Note: the PDK is modified. The flow below ran on ASAP7 with modified .lib files, in which the cells' delays, pin capacitances and power were randomly rescaled. The results are therefore not those of the original ASAP7. The other PDK files (.lef, .gds, wire RC) are unchanged.

==> src/rtl/sd_adder_pipe.sv <==
// sd_adder_pipe: 2-stage pipelined signed-digit adder with valid/ready flow control,
// illegal-digit detection and two's-complement conversion of each result.
module sd_adder_pipe #(
    parameter int NDIG  = 4,
    parameter int CNT_W = 8
) (
    input  logic              clk,
    input  logic              rst,
    input  logic              in_valid,
    output logic              in_ready,
    input  logic [2*NDIG-1:0] in_a,
    input  logic [2*NDIG-1:0] in_b,
    input  logic              in_cin,
    output logic              out_valid,
    input  logic              out_ready,
    output logic [2*NDIG-1:0] out_sum,
    output logic [1:0]        out_cout,
    output logic [NDIG+1:0]   out_value,
    output logic              out_err,
    input  logic              err_clr,
    output logic [CNT_W-1:0]  err_cnt
);
    logic [NDIG-1:0]   neg, bad, p;
    logic [2*NDIG-1:0] t_d, w_d, t_q, w_q, tc, s;
    logic [NDIG+1:0]   value;
    logic              a_valid, b_valid, cin_q, err_q, b_adv, in_fire;

    assign b_adv     = !b_valid || out_ready;
    assign in_ready  = !a_valid || b_adv;
    assign in_fire   = in_valid && in_ready;
    assign out_valid = b_valid;
    assign p         = {neg[NDIG-2:0], 1'b0};
    // incoming transfer into digit i: t_{i-1}, with the carry-in at digit 0
    assign tc        = {t_q[2*NDIG-3:0], 1'b0, cin_q};

    // digit codes are 2-bit two's complement, so sign-extended adds give z directly
    for (genvar g = 0; g < NDIG; g++) begin : g_dig
        logic [2:0] z;
        assign neg[g] = in_a[2*g+:2] == 2'b11 || in_b[2*g+:2] == 2'b11;
        assign bad[g] = in_a[2*g+:2] == 2'b10 || in_b[2*g+:2] == 2'b10;
        assign z = {in_a[2*g+1], in_a[2*g+:2]} + {in_b[2*g+1], in_b[2*g+:2]};
        assign t_d[2*g+:2] = (z == 3'b010 || (z == 3'b001 && !p[g])) ? 2'b01 :
                             (z == 3'b110 || (z == 3'b111 && p[g])) ? 2'b11 : 2'b00;
        assign w_d[2*g+:2] = (z == 3'b001 || z == 3'b111) ? (p[g] ? 2'b01 : 2'b11) : 2'b00;
        assign s[2*g+:2] = w_q[2*g+:2] + tc[2*g+:2];
    end

    always_comb begin
        value = {{NDIG{t_q[2*NDIG-1]}}, t_q[2*NDIG-1-:2]} << NDIG;
        for (int i = 0; i < NDIG; i++)
            value = value + ({{NDIG{s[2*i+1]}}, s[2*i+:2]} << i);
    end

    always_ff @(posedge clk) begin
        if (rst) begin
            a_valid   <= 1'b0;
            b_valid   <= 1'b0;
            t_q       <= '0;
            w_q       <= '0;
            cin_q     <= 1'b0;
            err_q     <= 1'b0;
            out_sum   <= '0;
            out_cout  <= '0;
            out_value <= '0;
            out_err   <= 1'b0;
            err_cnt   <= '0;
        end else begin
            if (in_fire) begin
                t_q   <= t_d;
                w_q   <= w_d;
                cin_q <= in_cin;
                err_q <= |bad;
            end
            a_valid <= in_fire || (a_valid && !b_adv);
            if (b_adv)
                b_valid <= a_valid;
            if (b_adv && a_valid) begin
                out_sum   <= err_q ? '0 : s;
                out_cout  <= err_q ? '0 : t_q[2*NDIG-1-:2];
                out_value <= err_q ? '0 : value;
                out_err   <= err_q;
            end
            if (err_clr)
                err_cnt <= '0;
            else if (in_fire && |bad && !(&err_cnt))
                err_cnt <= err_cnt + 1'b1;
        end
    end
endmodule

==> config.mk <==
export PLATFORM = asap7
export DESIGN_NAME = sd_adder_pipe
export DESIGN_NICKNAME = d
export VERILOG_FILES = /design/src/rtl/sd_adder_pipe.sv
export SDC_FILE = /design/constraint.sdc
export NUM_CORES = 1
export LEC_CHECK = 0
export BC_NLDM_LIB_FILES = /design/modified/asap7sc7p5t_AO_RVT_FF_nldm_211120.lib /design/modified/asap7sc7p5t_INVBUF_RVT_FF_nldm_220122.lib /design/modified/asap7sc7p5t_OA_RVT_FF_nldm_211120.lib /design/modified/asap7sc7p5t_SIMPLE_RVT_FF_nldm_211120.lib /design/modified/asap7sc7p5t_SEQ_RVT_FF_nldm_220123.lib
export CAP_MARGIN = 20
export CORE_MARGIN = 0.5
export CORE_UTILIZATION = 60
export CORNER = BC
export DETAILED_ROUTE_END_ITERATION = 16
export DONT_BUFFER_PORTS = 1
export HOLD_SLACK_MARGIN = 10.0
export PLACE_DENSITY = 0.78
export SLEW_MARGIN = 20
export SYNTH_ARGS = -nofsm -noshare
export SYNTH_HDL_FRONTEND = slang
export SYNTH_SLANG_ARGS = --single-unit
==> constraint.sdc <==
# times in ps, capacitances in fF
create_clock -name clk -period 280 [get_ports clk]
set_input_delay 14 -clock clk [delete_from_list [all_inputs] [get_ports clk]]
set_output_delay 14 -clock clk [all_outputs]
set_load 5 [all_outputs]
==> asap7_excerpts/config.mk <==
# From asap7/config.mk (excerpt)
# The design's config.mk overrides what is set with ?=.
export DONT_USE_CELLS          = *x1p*_ASAP7* *xp*_ASAP7*
export DONT_USE_CELLS          += SDF* ICG*
export IO_PLACER_H             ?= M4
export IO_PLACER_V             ?= M5
export MIN_ROUTING_LAYER       ?= M2
export MIN_CLK_ROUTING_LAYER   ?= M4
export MAX_ROUTING_LAYER       ?= M7
==> asap7_excerpts/tech.lef <==
# From asap7/lef/asap7_tech_1x_201209.lef (excerpt)
LAYER M2
  TYPE ROUTING ;
  DIRECTION HORIZONTAL ;
  WIDTH 0.018 ;
  PITCH 0.045 0.036 ;
END M2
LAYER M3
  TYPE ROUTING ;
  DIRECTION VERTICAL ;
  PITCH 0.036 ;
  WIDTH 0.018 ;
END M3
LAYER M4
  TYPE ROUTING ;
  DIRECTION HORIZONTAL ;
  PITCH 0.048 ;
  WIDTH 0.024 ;
END M4
LAYER M5
  TYPE ROUTING ;
  DIRECTION VERTICAL ;
  PITCH 0.048 ;
  WIDTH 0.024 ;
END M5
LAYER M6
  TYPE ROUTING ;
  DIRECTION HORIZONTAL ;
  PITCH 0.064 ;
  WIDTH 0.032 ;
END M6
LAYER M7
  TYPE ROUTING ;
  DIRECTION VERTICAL ;
  PITCH 0.064 ;
  WIDTH 0.032 ;
  TYPE ROUTING ;
  DIRECTION VERTICAL ;
END M7
# From asap7/lef/asap7sc7p5t_28_R_1x_220121a.lef (excerpt)
SITE asap7sc7p5t
  CLASS CORE ;
  SIZE 0.054 BY 0.270 ;
END asap7sc7p5t
==> asap7_excerpts/setRC.tcl <==
# From asap7/setRC.tcl (excerpt)
# kohm/um and fF/um, for estimates until the routed wires are extracted.
set_layer_rc -layer M2 -resistance 4.62311E-02 -capacitance 1.84542E-01
set_layer_rc -layer M3 -resistance 3.63251E-02 -capacitance 1.53955E-01
set_layer_rc -layer M4 -resistance 2.03083E-02 -capacitance 1.89434E-01
set_layer_rc -layer M5 -resistance 1.93005E-02 -capacitance 1.71593E-01
set_layer_rc -layer M6 -resistance 1.18619E-02 -capacitance 1.76146E-01
set_layer_rc -layer M7 -resistance 1.25311E-02 -capacitance 1.47030E-01
set_wire_rc -signal -resistance 3.23151E-02 -capacitance 1.73323E-01
set_wire_rc -clock -resistance 5.13971E-02 -capacitance 1.44549E-01
==> asap7_excerpts/modified/cells.lib <==
/* modified .lib: these are not the original PDK's values */
/* An excerpt, not the whole library; the values are the modified ones that the flow read. Cells:
   for some kinds of gate, the type with the most instances after synthesis of the first run. Some
   cells of the worst setup path after layout of the first run are included. Delay tables are given
   for some arcs of that path, cut to the rows and columns near its slews and loads. Where several
   tables fit an arc's edges, the slowest sets its delay; tables that set no delay on this path are
   left out. The other tables are samples, cut to their first index points. Units and nominal
   conditions, the same in each file, are given once. Everything else is left out. */
/* /design/modified/asap7sc7p5t_AO_RVT_FF_nldm_211120.lib (modified) */
library (asap7sc7p5t_AO_RVT_FF_nldm_211120) {
  delay_model : table_lookup;
  capacitive_load_unit (1,ff);
  leakage_power_unit : "1pW";
  time_unit : "1ps";
  voltage_unit : "1V";
  nom_voltage : 0.77;
  lu_table_template (delay_template_7x7_x1) {
    variable_1 : input_net_transition;
    variable_2 : total_output_net_capacitance;
  }
  cell (AO21x1_ASAP7_75t_R) {
    area : 0.08748;
    leakage_power () {
      value : 91.8569;
    }
    pin (Y) {
      direction : output;
      function : "(A1 * A2) + (B)";
    }
    pin (A1) {
      direction : input;
      capacitance : 0.539407;
      rise_capacitance : 0.539407;
      fall_capacitance : 0.532089;
    }
    pin (A2) {
      direction : input;
      capacitance : 0.551731;
      rise_capacitance : 0.551731;
      fall_capacitance : 0.551581;
    }
    pin (B) {
      direction : input;
      capacitance : 0.551983;
      rise_capacitance : 0.545332;
      fall_capacitance : 0.551983;
    }
  }
  cell (AO221x2_ASAP7_75t_R) {
    area : 0.16038;
    pin (Y) {
      direction : output;
      function : "(A1 * A2) + (B1 * B2) + (C)";
      timing () {
        related_pin : "C";
        timing_sense : positive_unate;
        timing_type : combinational;
        when : "(A1 * !A2 * !B1 * !B2)";
        cell_rise (delay_template_7x7_x1) {
          index_1 ("10, 20, 40");
          index_2 ("1.44, 2.88, 5.76");
          values ( \
            "14.9414, 17.0523, 20.7558", \
            "17.5371, 19.6347, 23.2811", \
            "21.6727, 23.8162, 27.5193" \
          );
        }
      }
    }
    pin (A1) {
      direction : input;
      capacitance : 0.455831;
      rise_capacitance : 0.449525;
      fall_capacitance : 0.455831;
    }
    pin (A2) {
      direction : input;
      capacitance : 0.425803;
      rise_capacitance : 0.42398;
      fall_capacitance : 0.425803;
    }
    pin (B1) {
      direction : input;
      capacitance : 0.496447;
      rise_capacitance : 0.496371;
      fall_capacitance : 0.496447;
    }
    pin (B2) {
      direction : input;
      capacitance : 0.467304;
      rise_capacitance : 0.467304;
      fall_capacitance : 0.463224;
    }
    pin (C) {
      direction : input;
      capacitance : 0.464578;
      rise_capacitance : 0.458231;
      fall_capacitance : 0.464578;
    }
  }
}
/* /design/modified/asap7sc7p5t_INVBUF_RVT_FF_nldm_220122.lib (modified) */
library (asap7sc7p5t_INVBUF_RVT_FF_nldm_211120) {
  lu_table_template (delay_template_7x7_x1) {
    variable_1 : input_net_transition;
    variable_2 : total_output_net_capacitance;
  }
  cell (BUFx2_ASAP7_75t_R) {
    area : 0.0729;
    leakage_power () {
      value : 93.9369;
    }
    pin (Y) {
      direction : output;
      function : "A";
      timing () {
        related_pin : "A";
        timing_sense : positive_unate;
        timing_type : combinational;
        cell_rise (delay_template_7x7_x1) {
          index_1 ("5, 10");
          index_2 ("1.44, 2.88, 5.76");
          values ( \
            "9.88141, 11.6623, 14.8201", \
            "11.0687, 12.8451, 16.0048" \
          );
        }
      }
    }
    pin (A) {
      direction : input;
      capacitance : 0.438552;
      rise_capacitance : 0.438552;
      fall_capacitance : 0.438297;
    }
  }
  cell (INVx1_ASAP7_75t_R) {
    area : 0.04374;
    leakage_power () {
      value : 36.5301;
    }
    pin (Y) {
      direction : output;
      function : "!A";
    }
    pin (A) {
      direction : input;
      capacitance : 0.574321;
      rise_capacitance : 0.57429;
      fall_capacitance : 0.574321;
    }
  }
  cell (INVx2_ASAP7_75t_R) {
    area : 0.05832;
    pin (Y) {
      direction : output;
      function : "!A";
      timing () {
        related_pin : "A";
        timing_sense : negative_unate;
        timing_type : combinational;
        cell_fall (delay_template_7x7_x1) {
          index_1 ("10, 20");
          index_2 ("2.88, 5.76");
          values ( \
            "5.15917, 7.47492", \
            "6.59659, 9.48117" \
          );
        }
      }
    }
    pin (A) {
      direction : input;
      capacitance : 1.10918;
      rise_capacitance : 1.10837;
      fall_capacitance : 1.10918;
    }
  }
}
/* /design/modified/asap7sc7p5t_OA_RVT_FF_nldm_211120.lib (modified) */
library (asap7sc7p5t_OA_RVT_FF_nldm_211120) {
  lu_table_template (delay_template_7x7_x1) {
    variable_1 : input_net_transition;
    variable_2 : total_output_net_capacitance;
  }
  cell (OA211x2_ASAP7_75t_R) {
    area : 0.11664;
    leakage_power () {
      value : 97.7843;
    }
    pin (Y) {
      direction : output;
      function : "(A1 * B * C) + (A2 * B * C)";
      timing () {
        related_pin : "A1";
        timing_sense : positive_unate;
        timing_type : combinational;
        cell_rise (delay_template_7x7_x1) {
          index_1 ("5, 10");
          index_2 ("1.44, 2.88, 5.76");
          values ( \
            "16.6487, 19.1294, 23.2265", \
            "17.8697, 20.268, 24.3849" \
          );
        }
      }
    }
    pin (A1) {
      direction : input;
      capacitance : 0.503284;
      rise_capacitance : 0.499074;
      fall_capacitance : 0.503284;
    }
    pin (A2) {
      direction : input;
      capacitance : 0.53049;
      rise_capacitance : 0.530162;
      fall_capacitance : 0.53049;
    }
    pin (B) {
      direction : input;
      capacitance : 0.406426;
      rise_capacitance : 0.406426;
      fall_capacitance : 0.400171;
    }
    pin (C) {
      direction : input;
      capacitance : 0.415953;
      rise_capacitance : 0.415953;
      fall_capacitance : 0.408402;
    }
  }
}
/* /design/modified/asap7sc7p5t_SIMPLE_RVT_FF_nldm_211120.lib (modified) */
library (asap7sc7p5t_SIMPLE_RVT_FF_nldm_250407) {
  lu_table_template (delay_template_7x7) {
    variable_1 : input_net_transition;
    variable_2 : total_output_net_capacitance;
  }
  power_lut_template (power_template_7x7) {
    variable_1 : input_transition_time;
    variable_2 : total_output_net_capacitance;
  }
  cell (AND3x1_ASAP7_75t_R) {
    area : 0.08748;
    cell_leakage_power : 85.7615;
    leakage_power () {
      value : 85.7615;
    }
    pin (Y) {
      direction : output;
      function : "(A * B * C)";
    }
    pin (A) {
      direction : input;
      capacitance : 0.509591;
      rise_capacitance : 0.508889;
      fall_capacitance : 0.509591;
    }
    pin (B) {
      direction : input;
      capacitance : 0.477709;
      rise_capacitance : 0.477709;
      fall_capacitance : 0.468995;
    }
    pin (C) {
      direction : input;
      capacitance : 0.503425;
      rise_capacitance : 0.503425;
      fall_capacitance : 0.494113;
    }
  }
  cell (AND5x1_ASAP7_75t_R) {
    area : 0.11664;
    pin (Y) {
      direction : output;
      function : "(A * B * C * D * E)";
      timing () {
        related_pin : "D";
        timing_sense : positive_unate;
        timing_type : combinational;
        cell_fall (delay_template_7x7) {
          index_1 ("10, 20, 40");
          index_2 ("5.76, 11.52");
          values ( \
            "30.5186, 44.2326", \
            "33.9477, 47.6511", \
            "39.6668, 53.365" \
          );
        }
      }
    }
    pin (A) {
      direction : input;
      capacitance : 0.441309;
      rise_capacitance : 0.439853;
      fall_capacitance : 0.441309;
    }
    pin (B) {
      direction : input;
      capacitance : 0.40641;
      rise_capacitance : 0.40641;
      fall_capacitance : 0.398508;
    }
    pin (C) {
      direction : input;
      capacitance : 0.405308;
      rise_capacitance : 0.405308;
      fall_capacitance : 0.396702;
    }
    pin (D) {
      direction : input;
      capacitance : 0.405057;
      rise_capacitance : 0.405057;
      fall_capacitance : 0.395979;
    }
    pin (E) {
      direction : input;
      capacitance : 0.437116;
      rise_capacitance : 0.437116;
      fall_capacitance : 0.42736;
    }
  }
  cell (FAx1_ASAP7_75t_R) {
    area : 0.20412;
    cell_leakage_power : 250.14;
    leakage_power () {
      value : 250.14;
    }
    pin (CON) {
      direction : output;
      function : "(!A * !B) + (!A * !CI) + (!B * !CI)";
    }
    pin (SN) {
      direction : output;
      function : "(A * B * !CI) + (A * !B * CI) + (!A * B * CI) + (!A * !B * !CI)";
      timing () {
        related_pin : "CON";
        timing_sense : negative_unate;
        timing_type : combinational_fall;
        when : "(A * B * !CI)";
        cell_fall (delay_template_7x7) {
          index_1 ("40, 80");
          index_2 ("1.44, 2.88");
          values ( \
            "15.6942, 21.3313", \
            "19.8295, 27.3884" \
          );
        }
      }
    }
    pin (A) {
      direction : input;
      capacitance : 1.85938;
      rise_capacitance : 1.85938;
      fall_capacitance : 1.85767;
    }
    pin (B) {
      direction : input;
      capacitance : 2.0402;
      rise_capacitance : 2.03723;
      fall_capacitance : 2.0402;
    }
    pin (CI) {
      direction : input;
      capacitance : 1.50267;
      rise_capacitance : 1.50063;
      fall_capacitance : 1.50267;
    }
  }
  cell (NAND2x1_ASAP7_75t_R) {
    area : 0.08748;
    cell_leakage_power : 93.4692;
    leakage_power () {
      value : 93.4692;
    }
    pin (Y) {
      direction : output;
      function : "(!A) + (!B)";
      timing () {
        related_pin : "B";
        timing_sense : negative_unate;
        timing_type : combinational;
        cell_rise (delay_template_7x7) {
          index_1 ("5, 10");
          index_2 ("0.72, 1.44, 2.88");
          values ( \
            "4.48532, 5.9847, 8.83958", \
            "5.61879, 7.1398, 10.0009" \
          );
        }
      }
    }
    pin (A) {
      direction : input;
      capacitance : 0.852394;
      rise_capacitance : 0.852394;
      fall_capacitance : 0.825795;
    }
    pin (B) {
      direction : input;
      capacitance : 0.853634;
      rise_capacitance : 0.852363;
      fall_capacitance : 0.853634;
    }
  }
  cell (NOR2x1_ASAP7_75t_R) {
    area : 0.08748;
    cell_leakage_power : 50.0015;
    leakage_power () {
      value : 50.0015;
    }
    pin (Y) {
      direction : output;
      function : "(!A * !B)";
      timing () {
        related_pin : "A";
        timing_sense : negative_unate;
        timing_type : combinational;
        cell_rise (delay_template_7x7) {
          index_1 ("5, 10, 20");
          index_2 ("0.72, 1.44");
          values ( \
            "5.07968, 6.49394", \
            "5.9921, 7.4515", \
            "7.16759, 8.9076" \
          );
        }
      }
      internal_power () {
        related_pin : "B";
        rise_power (power_template_7x7) {
          index_1 ("5, 10, 20");
          index_2 ("0.72, 1.44");
          values ( \
            "0.86251, 0.882443", \
            "0.840348, 0.856879", \
            "0.836432, 0.84482" \
          );
        }
      }
    }
    pin (A) {
      direction : input;
      capacitance : 0.795291;
      rise_capacitance : 0.768508;
      fall_capacitance : 0.795291;
    }
    pin (B) {
      direction : input;
      capacitance : 0.806059;
      rise_capacitance : 0.806059;
      fall_capacitance : 0.804628;
    }
  }
  cell (OR3x1_ASAP7_75t_R) {
    area : 0.08748;
    cell_leakage_power : 63.3418;
    leakage_power () {
      value : 63.3418;
    }
    pin (Y) {
      direction : output;
      function : "(A) + (B) + (C)";
      timing () {
        related_pin : "A";
        timing_sense : positive_unate;
        timing_type : combinational;
        cell_rise (delay_template_7x7) {
          index_1 ("5, 10, 20");
          index_2 ("0.72, 1.44, 2.88");
          values ( \
            "6.98987, 8.44627, 11.1761", \
            "7.97454, 9.43278, 12.1678", \
            "9.31952, 10.7988, 13.5712" \
          );
        }
      }
    }
    pin (A) {
      direction : input;
      capacitance : 0.496808;
      rise_capacitance : 0.496808;
      fall_capacitance : 0.495875;
    }
    pin (B) {
      direction : input;
      capacitance : 0.466022;
      rise_capacitance : 0.45711;
      fall_capacitance : 0.466022;
    }
    pin (C) {
      direction : input;
      capacitance : 0.491164;
      rise_capacitance : 0.481204;
      fall_capacitance : 0.491164;
    }
  }
  cell (XNOR2x1_ASAP7_75t_R) {
    area : 0.17496;
    pin (Y) {
      direction : output;
      function : "(A * B) + (!A * !B)";
      timing () {
        related_pin : "B";
        timing_sense : positive_unate;
        timing_type : combinational;
        when : "A";
        cell_rise (delay_template_7x7) {
          index_1 ("10, 20");
          index_2 ("0.72, 1.44");
          values ( \
            "14.3326, 15.6878", \
            "15.9513, 17.3208" \
          );
        }
      }
    }
    pin (A) {
      direction : input;
      capacitance : 1.27773;
      rise_capacitance : 1.2438;
      fall_capacitance : 1.27773;
    }
    pin (B) {
      direction : input;
      capacitance : 1.29142;
      rise_capacitance : 1.28056;
      fall_capacitance : 1.29142;
    }
  }
  cell (XNOR2x2_ASAP7_75t_R) {
    area : 0.16038;
    cell_leakage_power : 160.54;
    leakage_power () {
      value : 160.54;
    }
    pin (Y) {
      direction : output;
      function : "(A * B) + (!A * !B)";
      internal_power () {
        related_pin : "B";
        rise_power (power_template_7x7) {
          index_1 ("5, 10");
          index_2 ("1.44, 2.88");
          values ( \
            "1.28126, 1.30148", \
            "1.26902, 1.28803" \
          );
        }
      }
    }
    pin (A) {
      direction : input;
      capacitance : 0.822502;
      rise_capacitance : 0.817631;
      fall_capacitance : 0.822502;
    }
    pin (B) {
      direction : input;
      capacitance : 0.770898;
      rise_capacitance : 0.770898;
      fall_capacitance : 0.697845;
    }
  }
}
/* /design/modified/asap7sc7p5t_SEQ_RVT_FF_nldm_220123.lib (modified) */
library (asap7sc7p5t_SEQ_RVT_FF_nldm_220123) {
  lu_table_template (delay_template_7x7) {
    variable_1 : input_net_transition;
    variable_2 : total_output_net_capacitance;
  }
  power_lut_template (passive_power_template_7x1) {
    variable_1 : input_transition_time;
  }
  cell (DFFHQNx1_ASAP7_75t_R) {
    area : 0.2916;
    leakage_power () {
      value : 128.093;
    }
    pin (QN) {
      direction : output;
      function : "IQN";
      timing () {
        related_pin : "CLK";
        timing_sense : non_unate;
        timing_type : rising_edge;
        cell_rise (delay_template_7x7) {
          index_1 ("5, 10, 20");
          index_2 ("1.44, 2.88");
          values ( \
            "21.1391, 24.2438", \
            "22.013, 25.1212", \
            "23.4982, 26.6023" \
          );
        }
      }
    }
    pin (CLK) {
      direction : input;
      capacitance : 0.381067;
      rise_capacitance : 0.377738;
      fall_capacitance : 0.381067;
      internal_power () {
        when : "(!D * !QN)";
        fall_power (passive_power_template_7x1) {
          index_1 ("5, 10, 20");
          values ( \
            "1.03651, 1.02815, 1.0207" \
          );
        }
      }
    }
    pin (D) {
      direction : input;
      capacitance : 0.453585;
      rise_capacitance : 0.453585;
      fall_capacitance : 0.452057;
    }
    ff (IQN,IQNN) {
      clocked_on : "CLK";
      next_state : "!D";
    }
  }
}
Results with the modified .lib:
-- Use of the excerpt's cells after synthesis of the first run
- cells by type (cell ; count ; area of all instances (um^2)):
    INVx1 ; 44 ; 1.925
    DFFHQNx1 ; 43 ; 12.539
    NOR2x1 ; 25 ; 2.187
    BUFx2 ; 24 ; 1.750
    XNOR2x2 ; 18 ; 2.887
    OA211x2 ; 17 ; 1.983
    AND3x1 ; 16 ; 1.400
    AO21x1 ; 16 ; 1.400
    NAND2x1 ; 13 ; 1.137
    OR3x1 ; 11 ; 0.962
    XNOR2x1 ; 5 ; 0.875
    FAx1 ; 4 ; 0.816
    AND5x1 ; 2 ; 0.233
    AO221x2 ; 1 ; 0.160
    INVx2 ; 1 ; 0.058
    types not in the excerpt (24) ; 89 ; 11.402
    all cells ; 329 ; 41.713

-- Worst setup path after layout of the first run, arc by arc
Loads are pin plus wire capacitance. Wire resistance can move a delay away from a plain table lookup.
- path kind: reg-to-reg
- launch clock arrival: 27.2 ps
- arc by arc (cell ; pins ; transitions ; input wire delay (ps) ; input transition (ps) ; fanout ; output load (fF) ; arc delay (ps) ; output arrival (ps)):
    DFFHQNx1 ; CLK->QN ; rise->rise ; 0.0 ; 17.1 ; 2 ; 2.64 ; 25.6 ; 52.8
    XNOR2x1 ; B->Y ; rise->rise ; 0.2 ; 14.1 ; 1 ; 0.75 ; 15.0 ; 68.0
    XOR2x2 ; A->Y ; rise->rise ; 0.1 ; 11.1 ; 5 ; 4.97 ; 29.0 ; 97.0
    INVx2 ; A->Y ; rise->fall ; 0.6 ; 18.9 ; 3 ; 3.67 ; 7.1 ; 104.7
    FAx1 ; B->SN ; fall->fall ; 0.2 ; 9.4 ; 1 ; 1.76 ; 35.2 ; 140.1
    FAx1 ; CI->CON ; fall->rise ; 0.2 ; 34.4 ; 4 ; 3.57 ; 33.0 ; 173.3
    FAx1 ; CON->SN ; rise->fall ; 0.0 ; 51.0 ; 2 ; 1.54 ; 17.2 ; 190.5
    AND5x1 ; D->Y ; fall->fall ; 0.1 ; 31.0 ; 4 ; 4.01 ; 32.8 ; 223.4
    MAJx2 ; B->Y ; fall->fall ; 0.4 ; 24.1 ; 1 ; 0.93 ; 22.1 ; 245.9
    NAND2x1 ; B->Y ; fall->rise ; 0.1 ; 7.4 ; 2 ; 1.79 ; 7.2 ; 253.1
    AND5x1 ; B->Y ; rise->rise ; 0.1 ; 11.9 ; 1 ; 0.50 ; 27.9 ; 281.1
    AO221x2 ; C->Y ; rise->rise ; 0.0 ; 11.2 ; 1 ; 0.49 ; 13.9 ; 294.9
- data arrival time: 295.0 ps
- data required time: 303.1 ps
- path slack: 8.1 ps

Results with the modified .lib:
==> results of run 1 <==
[area by class of cell]
type / count / area (um^2)
tap: 60 / 1.75
timing repair buffer: 29 / 2.16
fill: 353 / 22.8
sequential: 43 / 12.5
inverter: 47 / 2.16
multi-input combinational: 211 / 24.7
clock buffer: 8 / 0.787
[sequential cells by signal (all words and copies together) (netlist names)]
| signal | count |
|---|---|
| cin_q | 1 |
| out_sum | 8 |
| t_q | 8 |
| out_value | 5 |
| err_q | 1 |
| err_cnt | 8 |
| out_cout | 2 |
| w_q | 7 |
| out_valid | 1 |
| a_valid | 1 |
| out_err | 1 |
[critical path: stages, from the launching register on]
cell,delay (ps)
DFFHQNx1_ASAP7_75t_R,26
XNOR2x1_ASAP7_75t_R,15
XOR2x2_ASAP7_75t_R,29
INVx2_ASAP7_75t_R,7
FAx1_ASAP7_75t_R,35
FAx1_ASAP7_75t_R,50
AND5x1_ASAP7_75t_R,33
MAJx2_ASAP7_75t_R,22
NAND2x1_ASAP7_75t_R,7
AND5x1_ASAP7_75t_R,28
AO221x2_ASAP7_75t_R,14
[timing repair]
action / 4_1_cts / 5_1_grt
hold endpoints to repair: 30 / 2
setup buffers: 0 / 0
hold buffers: 23 / 3
[power breakdown]
part	leakage, nW	total (mW)	internal (mW)	switching (mW)
sequential	5.96	0.362	0.353	0.00906
clock	0.611	0.120	0.0619	0.0578
combinational	21.5	0.201	0.114	0.0869
total	28.1	0.683	0.529	0.154
[kinds of logic (layout without fill, tap and decap cells)]
kind of cell             after synthesis  count (layout)  synth area share [%]
flip-flops                            43              43                  30.1
XOR/XNOR                              30              30                  11.7
AND/OR/NAND/NOR                       95              95                  21.4
AO/OA/AOI/OAI                         78              78                  23.0
buffers and inverters                 75              84                  10.6
adder cells (fa/ha/maj)                8               8                  3.22
[worst max path at each step]
stage / from / cells past startpoint / endpoint / slack (ps)
after floorplan: w_q[5] / 10 / out_value[5] / 23
after global placement: w_q[5] / 10 / out_value[5] / 16
after detailed placement: w_q[5] / 10 / out_value[5] / 8
after CTS: w_q[5] / 10 / out_value[5] / 9
after global routing: t_q[3] / 10 / out_value[5] / 3
final: w_q[5] / 10 / out_value[5] / 8
[metal layers]
layer / share of wire [%] / track usage (%) / vias to the layer above
M7: 0 / 0 / -
M6: 0 / 0 / 0
M5: 3.2 / 2.69 / 0
M4: 9.2 / 2.72 / 24
M3: 50 / 19.8 / 157
M2: 37 / 21.0 / 1460
M1: - / - / 1099
[cells in the final DEF (no fill, tap or decap), drive strengths merged, types with 9 or more instances in the layout]
cell	synthesis	layout
NOR2	25	25
XNOR2	23	23
OA21	14	14
AND2	9	9
AND3	16	16
DFFHQN	43	43
AO21	16	16
OR3	11	11
OA211	17	17
NAND2	13	13
BUF	28	37
INV	47	47
==> results.txt, run 1 <==
The run finished with clean final reports. The first detailed-routing pass took 3 iterations. The H-tree was split into 2 levels.

Synthesis produced a netlist whose cell count is 329. Setup repair after global routing left no endpoint under its margin. The logs give 1 for the count of synthesis-stage warnings from yosys and 8.09 ps for the final worst setup slack. Entering global routing, the biggest net connects 21 pins. The worst register-to-register path begins at w_q[5].

The worst-skew pair later-pin latency was 28 ps. After detailed routing, the total wire length is 662 um. In this run the horizontal extent of the chip is 9.34 um. The congestion estimate from routability-driven global placement came to 0.561.

The cell with the most instances after synthesis was INVx1_ASAP7_75t_R. The async set or reset register ratio after synthesis was 0%; the non-filler instance count after layout was 398. The start point of the worst hold path was rst. The biggest area contributor in the post-synthesis netlist is DFFHQNx1_ASAP7_75t_R. The routed layout has 2740 vias. Reg-to-reg endpoint: out_value[5].

The run gives 295 ps as the data arrival time of the critical path. The commonest cells after synthesis are INVx1_ASAP7_75t_R (44), DFFHQNx1_ASAP7_75t_R (43), NOR2x1_ASAP7_75t_R (25). The data required time of the critical path is 303 ps, and the proportion of netlist area held by the largest area contributor is 30.1%. At the pin with the least slew margin, the transition time is 65.1 ps. Adding up every negative setup slack in the final design gives 0 ps.

The run gives 1080 um as the global-route wire length before repair. Dividing the detail-routed wire length by the instance count gives 1.66 um. A synthesized cell averages 0.127 um^2. Subtracting the final worst setup slack from the clock period gives 272 ps.

In this run the vertical extent of the chip is 9.34 um. The initial core utilization was 62.3%. IR analysis of the VDD net gives a maximum drop of 3590 uV. For the final database, setup skew stands at 2.32 ps. The tools report the wire length on M3 as 333 um. After the last flow step, the layout net total stands at 363. Summed over all nets, the half-perimeter wirelength after detailed placement is 489 um.

The run gives 0 as the number of pins exceeding their max-slew limit in the final report. The synthesized netlist contains 39 unique library cells. The number of hold violations in the final report is 0.

Fraction of final layout cells sized beyond drive strength 1: 35.5%. Summing all placed instances gives a cell area of 41.5 um^2. The detail route stage leaves a number of antenna-violating nets equal to 0. The number of standard-cell rows in the floorplan came out at 30. After detailed routing, the M4 layer carries 61 um of wire. The destination of the worst hold path was out_sum[4]. The run gives 10.3 ps as the final worst hold slack.

OpenSTA, run right after detailed placement, puts the worst setup slack at 8.20 ps. The cell count of the worst hold path is 2. After synthesis, the cell types taking the most area are DFFHQNx1_ASAP7_75t_R (30%), XNOR2x2_ASAP7_75t_R (6.9%), NOR2x1_ASAP7_75t_R (5.2%). The tools report the total routing resource utilization after global routing as 9.54%. Counting along the longest clock path gives a buffer depth of 2.

The final critical-path share of the clock period was 97.1%. TritonCTS built the clock tree. From synthesis to final layout, the design area changed by 5.80%. The analysis attributes to cell leakage a power of 28.1 nW. The tree is rooted in a BUFx2_ASAP7_75t_R. Clock tree synthesis inserted a total of 5 buffers. After detailed routing, the wire length on M2 is 246 um.

Type of the worst setup path: register to register. In this run the power density over the cells is 15500 nW/um^2. In the routed design, unresolved DRC markers number 0. The path class of the tightest hold or removal check is input port to register.

The clock net in this run drives a total of 43 sinks. The largest driver fanout on the critical path was 5; the placeable core area was 66.9 um^2. The number of nets in the synthesized netlist is 355. Derived from the worst setup path, the maximum achievable clock frequency is 3680 MHz. The post-synthesis instance area was 41.7 um^2. The count of maximum capacitance violations is 0. The run gives 44.1 um^2 as the finished layout cell area. Category of the worst setup path launch point: a register.

The run gives 30.1% as the sequential fraction of the synthesis area. The tools report the total design power as 0.683 mW. The number of failing setup endpoints in the final timing report is 0.

The number of flip-flops and latches in the synthesized netlist came out at 43. Clock slew seen by the registers of the worst setup and hold paths: 17 ps. In the routed layout, each cell is associated on average with a via count of 6.88.

Summed over all layers, the global routing overflow is 0. For flop-to-flop paths, the worst setup slack is 8 ps. The relative slew slack was 79.6%; the top-level port count was 49.

Cells fill 65.9% of the core in the end. Number of global-route vias before repair: 2519. The number of antenna diodes in the final layout is 0. The worst reg2reg path depth came out at 10. The total of cells resized after clock tree synthesis came out at 0. In this run, the number of DRC markers left after iteration 0 of detailed routing was 37. In this run the tool buffered the top-level ports with 0 buffer cells.

The total die area was 87.2 um^2; the number of placed instances, taps included was 364. Leading register cell type out of synthesis: DFFHQNx1_ASAP7_75t_R. The worst setup path is captured at a register.
(Power assumes the default switching activity.)
==> inputs of run 2 (changes only) <==
--- a/config.mk
+++ b/config.mk
@@ -7,13 +7,16 @@
 export LEC_CHECK = 0
 export BC_NLDM_LIB_FILES = /design/modified/asap7sc7p5t_AO_RVT_FF_nldm_211120.lib /design/modified/asap7sc7p5t_INVBUF_RVT_FF_nldm_220122.lib /design/modified/asap7sc7p5t_OA_RVT_FF_nldm_211120.lib /design/modified/asap7sc7p5t_SIMPLE_RVT_FF_nldm_211120.lib /design/modified/asap7sc7p5t_SEQ_RVT_FF_nldm_220123.lib
 export CAP_MARGIN = 20
+export CELL_PAD_IN_SITES_DETAIL_PLACEMENT = 0
+export CELL_PAD_IN_SITES_GLOBAL_PLACEMENT = 2
 export CORE_MARGIN = 0.5
-export CORE_UTILIZATION = 60
+export CORE_UTILIZATION = 41
 export CORNER = BC
 export DETAILED_ROUTE_END_ITERATION = 16
 export DONT_BUFFER_PORTS = 1
 export HOLD_SLACK_MARGIN = 10.0
-export PLACE_DENSITY = 0.78
+export PLACE_DENSITY_LB_ADDON = 0.1
+export SETUP_SLACK_MARGIN = 20.0
 export SLEW_MARGIN = 20
 export SYNTH_ARGS = -nofsm -noshare
 export SYNTH_HDL_FRONTEND = slang
Results with the modified .lib:
==> run 2 against run 1 <==
Via count is 1.1% lower. Worst hold slack better by 1.4 ps. Global-route usage fell by 1.9 points. Critical endpoint unchanged. Highest routed layer unchanged.
==> results.txt, run 2 (synthesis results as in run 1) <==
Once the floorplan was initialized, standard cells occupied 41.6% of the core. The tools report the number of DRC violations after detailed routing as 0. The class of the most critical hold timing path was input port to register.

In the final layout, the share of cells above drive strength 1 is 35.7%. The library cells used most frequently in the layout, excluding fill and tap cells, are INVx1_ASAP7_75t_R (44), DFFHQNx1_ASAP7_75t_R (43), BUFx2_ASAP7_75t_R (28). Summed over all nets, the half-perimeter wirelength after detailed placement is 553 um.

The die is 11.1 um wide. Setup repair after global routing left no endpoint under its margin. The most critical setup path has its startpoint at t_q[1]. Counting the buffers created by CTS gives 5. TritonCTS built the clock tree. In the final layout, the registers with the most flip-flops are err_cnt x8, out_sum x8, t_q x8. The worst-case IR drop observed on VDD is 3550 uV.

The placeable core area was 100 um^2; the final weighted congestion of routability-driven global placement was 0.529. The tools report the worst reg2reg path startpoint as t_q[1]. The tools report the reg-to-reg endpoint as out_value[5]. Minimum clock period: 252 ps.

The clock reaches the later pin of the worst-skew pair after 28 ps. Wires add up to 741 um. Entering global routing, the biggest net connects 21 pins. Leaving out fill and tap cells, the most frequent cell in the layout is INVx1_ASAP7_75t_R.

The family of cells with the greatest summed delay on the critical path is simple AND/OR/NAND/NOR gates. The capturing element type of the critical path was a register. STA puts the critical path data required time at 303 ps. The layout overhead on the synthesized area is 6.85%.

Row generation in the floorplan step produced 37 rows. The run gives 43 as the total number of clock tree sinks. Clock-pin slew was measured on the worst setup and hold paths at 16 ps. For the total design power, the log shows 0.671 mW. The number of global-route vias before repair is 2580, and the worst path buffer plus inverter count is 1. The largest driver fanout on the critical path works out to 5.

For the total of cells resized after clock tree synthesis, the log shows 0. The power density normalized to cell area is 15100 nW/um^2, and the post-detailed-route wirelength per cell is 1.79 um. Cells fill 44.4% of the core in the end. The worst hold path begins at in_b[7]. The cell leakage power came out at 28.3 nW.

During placement, the flow inserted port buffers numbering 0. The count of nets left with antenna violations once routing finished came out at 0. Number of nets in the finished design: 365.

Max-cap violations in this run came to 0. The worst reg2reg path depth was 9; the relative slew slack was 77.0%. In this run the number of H-tree levels came out at 2. The global-route wire length before repair was 1210 um. For this run, the slowest stage of the critical path takes 57 ps.

The number of pins exceeding their max-slew limit in the final report is 0, and the number of vias after detailed routing is 2709. The flow ran to the end, and the final reports show no timing, DRC or antenna violations. Type of the worst setup path: register to register. Highest-delay cell along the critical path: FAx1_ASAP7_75t_R. For this run, the detailed router's first-pass iteration total came to 4. The tools report the slack of the worst reg-to-reg path as 28 ps. Clock skew on the completed layout was measured at 2.46 ps. Global routing finished with a remaining overflow of 0.

During I/O placement, the number of pins put on the boundary was 49. The DRC violation total after the first TritonRoute iteration is 45. The number of antenna diodes in the final layout is 0. Clock tree synthesis selected as its root buffer the cell BUFx2_ASAP7_75t_R. The logs give 7.66% for the total routing resource utilization after global routing and 2 for the buffer depth of the longest clock path. The die covers 123 um^2. The signal on the critical path passes through XNOR2x1 > XNOR2x1 > BUFx3 > FAx1 > AND3x1 > AO211x2 > AND4x1 > AND5x1 > AO221x2. The maximum achievable frequency came out at 3960 MHz.

In this run the vertical extent of the chip is 11.1 um. The run gives 276 ps as the data arrival time of the critical path. The tools report the destination of the worst hold path as t_q[6]. The final worst hold slack was 11.8 ps. The run gives 0 as the number of hold violations in the final report. Counting stages on the worst path, the most repeated cell is XNOR2x1_ASAP7_75t_R.

The transition at the pin with the smallest max-transition slack was 73.5 ps. Dividing the detail-routed via count by the number of cells gives 6.56. Setup violations remaining at the end of the flow were counted as 0. In the final timing run, aggregate negative setup slack is 0 ps. The final critical-path share of the clock period is 90.1%. The category of the worst setup path launch point is a register. Counting instances, the worst hold path has a depth of 3.
## run 2: worst max-delay path by stage
| stage | to | slack, ps | depth (start not counted) |
|---|---|---|---|
| 2_1_floorplan | out_value[5] | 23 | 10 |
| 3_3_place_gp | out_value[5] | 15 | 10 |
| 3_5_place_dp | out_value[5] | 12 | 10 |
| 4_1_cts | out_value[5] | 21 | 10 |
| 5_1_grt | out_value[5] | 19 | 10 |
| 6_report | out_value[5] | 28 | 9 |
## run 2: routing by layer
metal,routed length [um],vias up,part of all wire [%],track usage [%]
M6,0,0,0,0
M3,361,113,49,15.2
M4,48,34,6.5,2.37
M2,305,1462,41,17.3
M1,-,1100,-,-
M5,26,0,3.5,2.35
M7,0,-,0,0
## run 2: per-stage QoR
stage | setup WS (ps) | std cells | instance area [um^2]
final | 27.7 | 413 | 44.6
after global routing | 19.1 | 413 | 44.6
after CTS | 21.2 | 408 | 44.1
after detailed placement | 12.0 | 377 | 41.8
after global placement | 14.9 | 377 | 41.8
after floorplan | 23.0 | 329 | 41.7
## run 2: layout make-up
cell class / count / area, um^2
inverter: 47 / 2.16
multi-input combinational: 211 / 24.7
timing repair buffer: 31 / 2.38
sequential: 43 / 12.5
fill: 532 / 55.8
tap: 74 / 2.16
clock inverter: 1 / 0.0583
clock buffer: 6 / 0.539
## run 2: timing repair
action                                  in CTS  in global routing
hold endpoints to repair                    31                  0
pin swaps                                    1                  4
hold buffers                                23                  0
cloned                                       0                  0
endpoints found under the setup margin       1                  2
setup buffers                                1                  5
## run 2: power by group
part | leakage [nW] | switching (mW) | internal [mW]
clock network | 0.436 | 0.0593 | 0.0423
registers | 5.96 | 0.00905 | 0.353
logic | 21.9 | 0.0878 | 0.120
## run 2: worst min-delay path: cells and delay by family
family,cells,cell delay [ps]
compound gates,2,17
xor+xnor,1,13
==> inputs of run 3 (changes only) <==
--- a/config.mk
+++ b/config.mk
@@ -16,6 +16,7 @@
 export DONT_BUFFER_PORTS = 1
 export HOLD_SLACK_MARGIN = 10.0
 export PLACE_DENSITY_LB_ADDON = 0.1
+export REMOVE_ABC_BUFFERS = 1
 export SETUP_SLACK_MARGIN = 20.0
 export SLEW_MARGIN = 20
 export SYNTH_ARGS = -nofsm -noshare
Results with the modified .lib:
==> run 3 against run 2 <==
Design area increased by 1.3%. Cell count is 1.9% higher. Die area is the same. Via count up 0.85%. Power up 0.64%. Worst hold slack better by 0.19 ps. First-iteration DRC count decreased by 16%. Flip-flop and latch count unchanged. Global-route usage grew 0.22 points.
==> results.txt, run 3 (synthesis results as in run 1) <==
The run finished with clean final reports. Wire segments on M4 add up to 48 um in the final route. Routability-driven placement finished with a final weighted congestion of 0.511. Most common cell after layout, fill and taps aside: INVx1_ASAP7_75t_R. TritonCTS built the clock tree.

The run gives 3950 MHz as the maximum achievable frequency. The run gives 0 as the remaining antenna violation count after routing. Counting every sink on the clock net gives 43. In the final routing, the length of wire on M2 measures 317 um. In the layout the commonest cells are INVx1_ASAP7_75t_R (44), DFFHQNx1_ASAP7_75t_R (43), BUFx2_ASAP7_75t_R (33). The cell leakage power was 28.8 nW; the power density normalized to cell area was 15000 nW/um^2. The post-detailed-route wirelength per cell works out to 1.84 um.

The worst path needs 253 ps of the cycle, external delays included. The run gives 2591 as the number of global-route vias before repair. For the pin with the worst max-slew slack, the measured transition is 67.3 ps. The final layout contains 372 nets. The tool flagged a number of max-cap violations equal to 0. The number of pins exceeding their max-slew limit in the final report was 0; the number of port buffers was 0. Clock tree synthesis selected as its root buffer the cell BUFx2_ASAP7_75t_R. In this run the tightest slew margin relative to its limit is 79.0%.

The M4 track demand over resource in global routing came out at 2.30%. In this run, placement finished with an instance count of 379. Compared with the post-synthesis result, the final layout area differs by 8.28%.

The total of cells resized after clock tree synthesis was 0. Setup repair after global routing left no endpoint under its margin. The min-delay analysis places its worst path in the category input port to register. Of all nets on the critical path, the largest fanout is 4.

Global routing consumed, on the M3 layer, 16.2% of the routing resources. The sum of net half-perimeters after detailed placement is 555 um, and the global-route wire length before repair is 1230 um. The type of the worst setup path was register to register. Clock latency on the worst-skew pair, taken at its later pin, is 29 ps.

Of the cells placed in the final design, the portion with a size suffix greater than 1 is 37.2%. Global-route layer with the greatest usage: M2. Top-level port count: 49.

Row generation in the floorplan step produced 37 rows. The depth of the CTS H-tree was 2. Pin count of the biggest net entering global routing: 21. The clock passes through at most 2 buffers.

The repair_antennas step left the layout with diodes totalling 0. For this run, the total global-route usage over all layers was measured as 7.88%. The total detailed-routing wirelength was 773 um.

The highest-delay cell along the critical path was FAx1_ASAP7_75t_R. The die extent in x is 11.1 um, and the initial core utilization is 41.6%. The worst setup path is captured at a register. The height of the chip works out to 11.1 um. For this run, global-route usage on M2 was measured as 17.7%.

Setup violations remaining at the end of the flow were counted as 0. Walking the worst path, the cells encountered are XNOR2x1 > XOR2x2 > INVx2 > FAx1 > FAx1 > AND5x1 > BUFx6f > OR4x1 > AND5x1 > AO221x2. Wire length on M3: 383 um.

The region available for standard cell placement spans 100 um^2. The pre-antenna-repair detailed-routing pass consisted of 2 iterations. The final route contains 2732 vias. In this design, the stage delay of the slowest critical-path cell is 38 ps.

The tools report the setup TNS as 0 ps. The die covers 123 um^2. Overall power consumption after layout is estimated at 0.676 mW. The data required time of the critical path is 303 ps, and the non-filler instance count after layout is 421. After global routing the overflow that remains totals 0. The via density per instance is 6.49. In the routed design, unresolved DRC markers number 0.

Clock-pin slew was measured on the worst setup and hold paths at 20 ps. Counting the buffers created by CTS gives 5. Of the available clock period, the critical path in the final layout requires 90.4%. The worst setup path is launched from a register.

The detailed router finished its first iteration with 38 violations. The run gives 277 ps as the data arrival time of the critical path. The number of hold violations in the final report was 0. The largest registers in the layout are err_cnt x8, out_sum x8, t_q x8.

IR analysis of the VDD net gives a maximum drop of 4830 uV. Clock skew on the completed layout was measured at 2.80 ps.
run 3: cell types whose count changed in the layout (fill, tap and decap cells not counted):
cell | before | now
INVx3_ASAP7_75t_R | 0 | 2
INVx2_ASAP7_75t_R | 2 | 1
BUFx3_ASAP7_75t_R | 8 | 10
BUFx8_ASAP7_75t_R | 1 | 0
BUFx2_ASAP7_75t_R | 28 | 33
BUFx6f_ASAP7_75t_R | 0 | 1
run 3: area by class of cell:
cell class | instances | area [um^2]
Clock buffer | 6 | 0.437
Clock inverter | 2 | 0.146
Inverter | 47 | 2.16
Fill cell | 543 | 55.2
Tap cell | 74 | 2.16
Sequential cell | 43 | 12.5
Multi-Input combinational cell | 211 | 24.7
Timing Repair Buffer | 38 | 2.99
run 3: power breakdown:
group / switching, mW / internal, mW
Clock: 0.0647 / 0.0334
Combinational: 0.0900 / 0.126
Sequential: 0.00909 / 0.352
Total: 0.164 / 0.512
run 3: critical path, delay by kind of cell (launching register included):
family / cells / cell delay, ps
compound gates: 1 / 14
xor+xnor: 2 / 42
fa+ha+maj: 2 / 76
buf+inv: 2 / 17
flops: 1 / 25
simple gates: 3 / 74
run 3: path summary, 6_finish.rpt:
| kind | cells after the start | from | slack [ps] | to |
|---|---|---|---|---|
| max | 10 | t_q[3] | 27 | out_value[5] |
| min | 2 | in_valid | 12 | t_q[4] |
| max reg2reg | 10 | t_q[3] | 27 | out_value[5] |
| min reg2reg | 1 | err_cnt[6] | 23 | err_cnt[6] |
run 3: metal layers:
layer  share of wire, %  up-vias
M7                    0        -
M6                    0        0
M5                  3.0        0
M4                  6.2       28
M3                   50      108
M2                   41     1478
M1                    -     1118
run 3: per-stage QoR:
stage          setup WS [ps]  util [%]  hold slack (ps)  cell area [um^2]
2_1_floorplan           23.0         -             11.8              39.4
3_3_place_gp            14.8      41.8             13.6              41.9
3_5_place_dp            10.6      41.8             13.6              41.9
4_1_cts                 22.6      44.4             10.0              44.5
5_1_grt                 19.8      45.0             10.7              45.2
6_report                26.9      45.0             11.9              45.2
run 3: what timing repair did:
| item | CTS | global route |
|---|---|---|
| pin swaps | 2 | 5 |
| setup endpoints to repair | 1 | 1 |
| endpoints found under the hold margin | 30 | 2 |
| hold buffers | 25 | 2 |
| setup buffers | 2 | 5 |
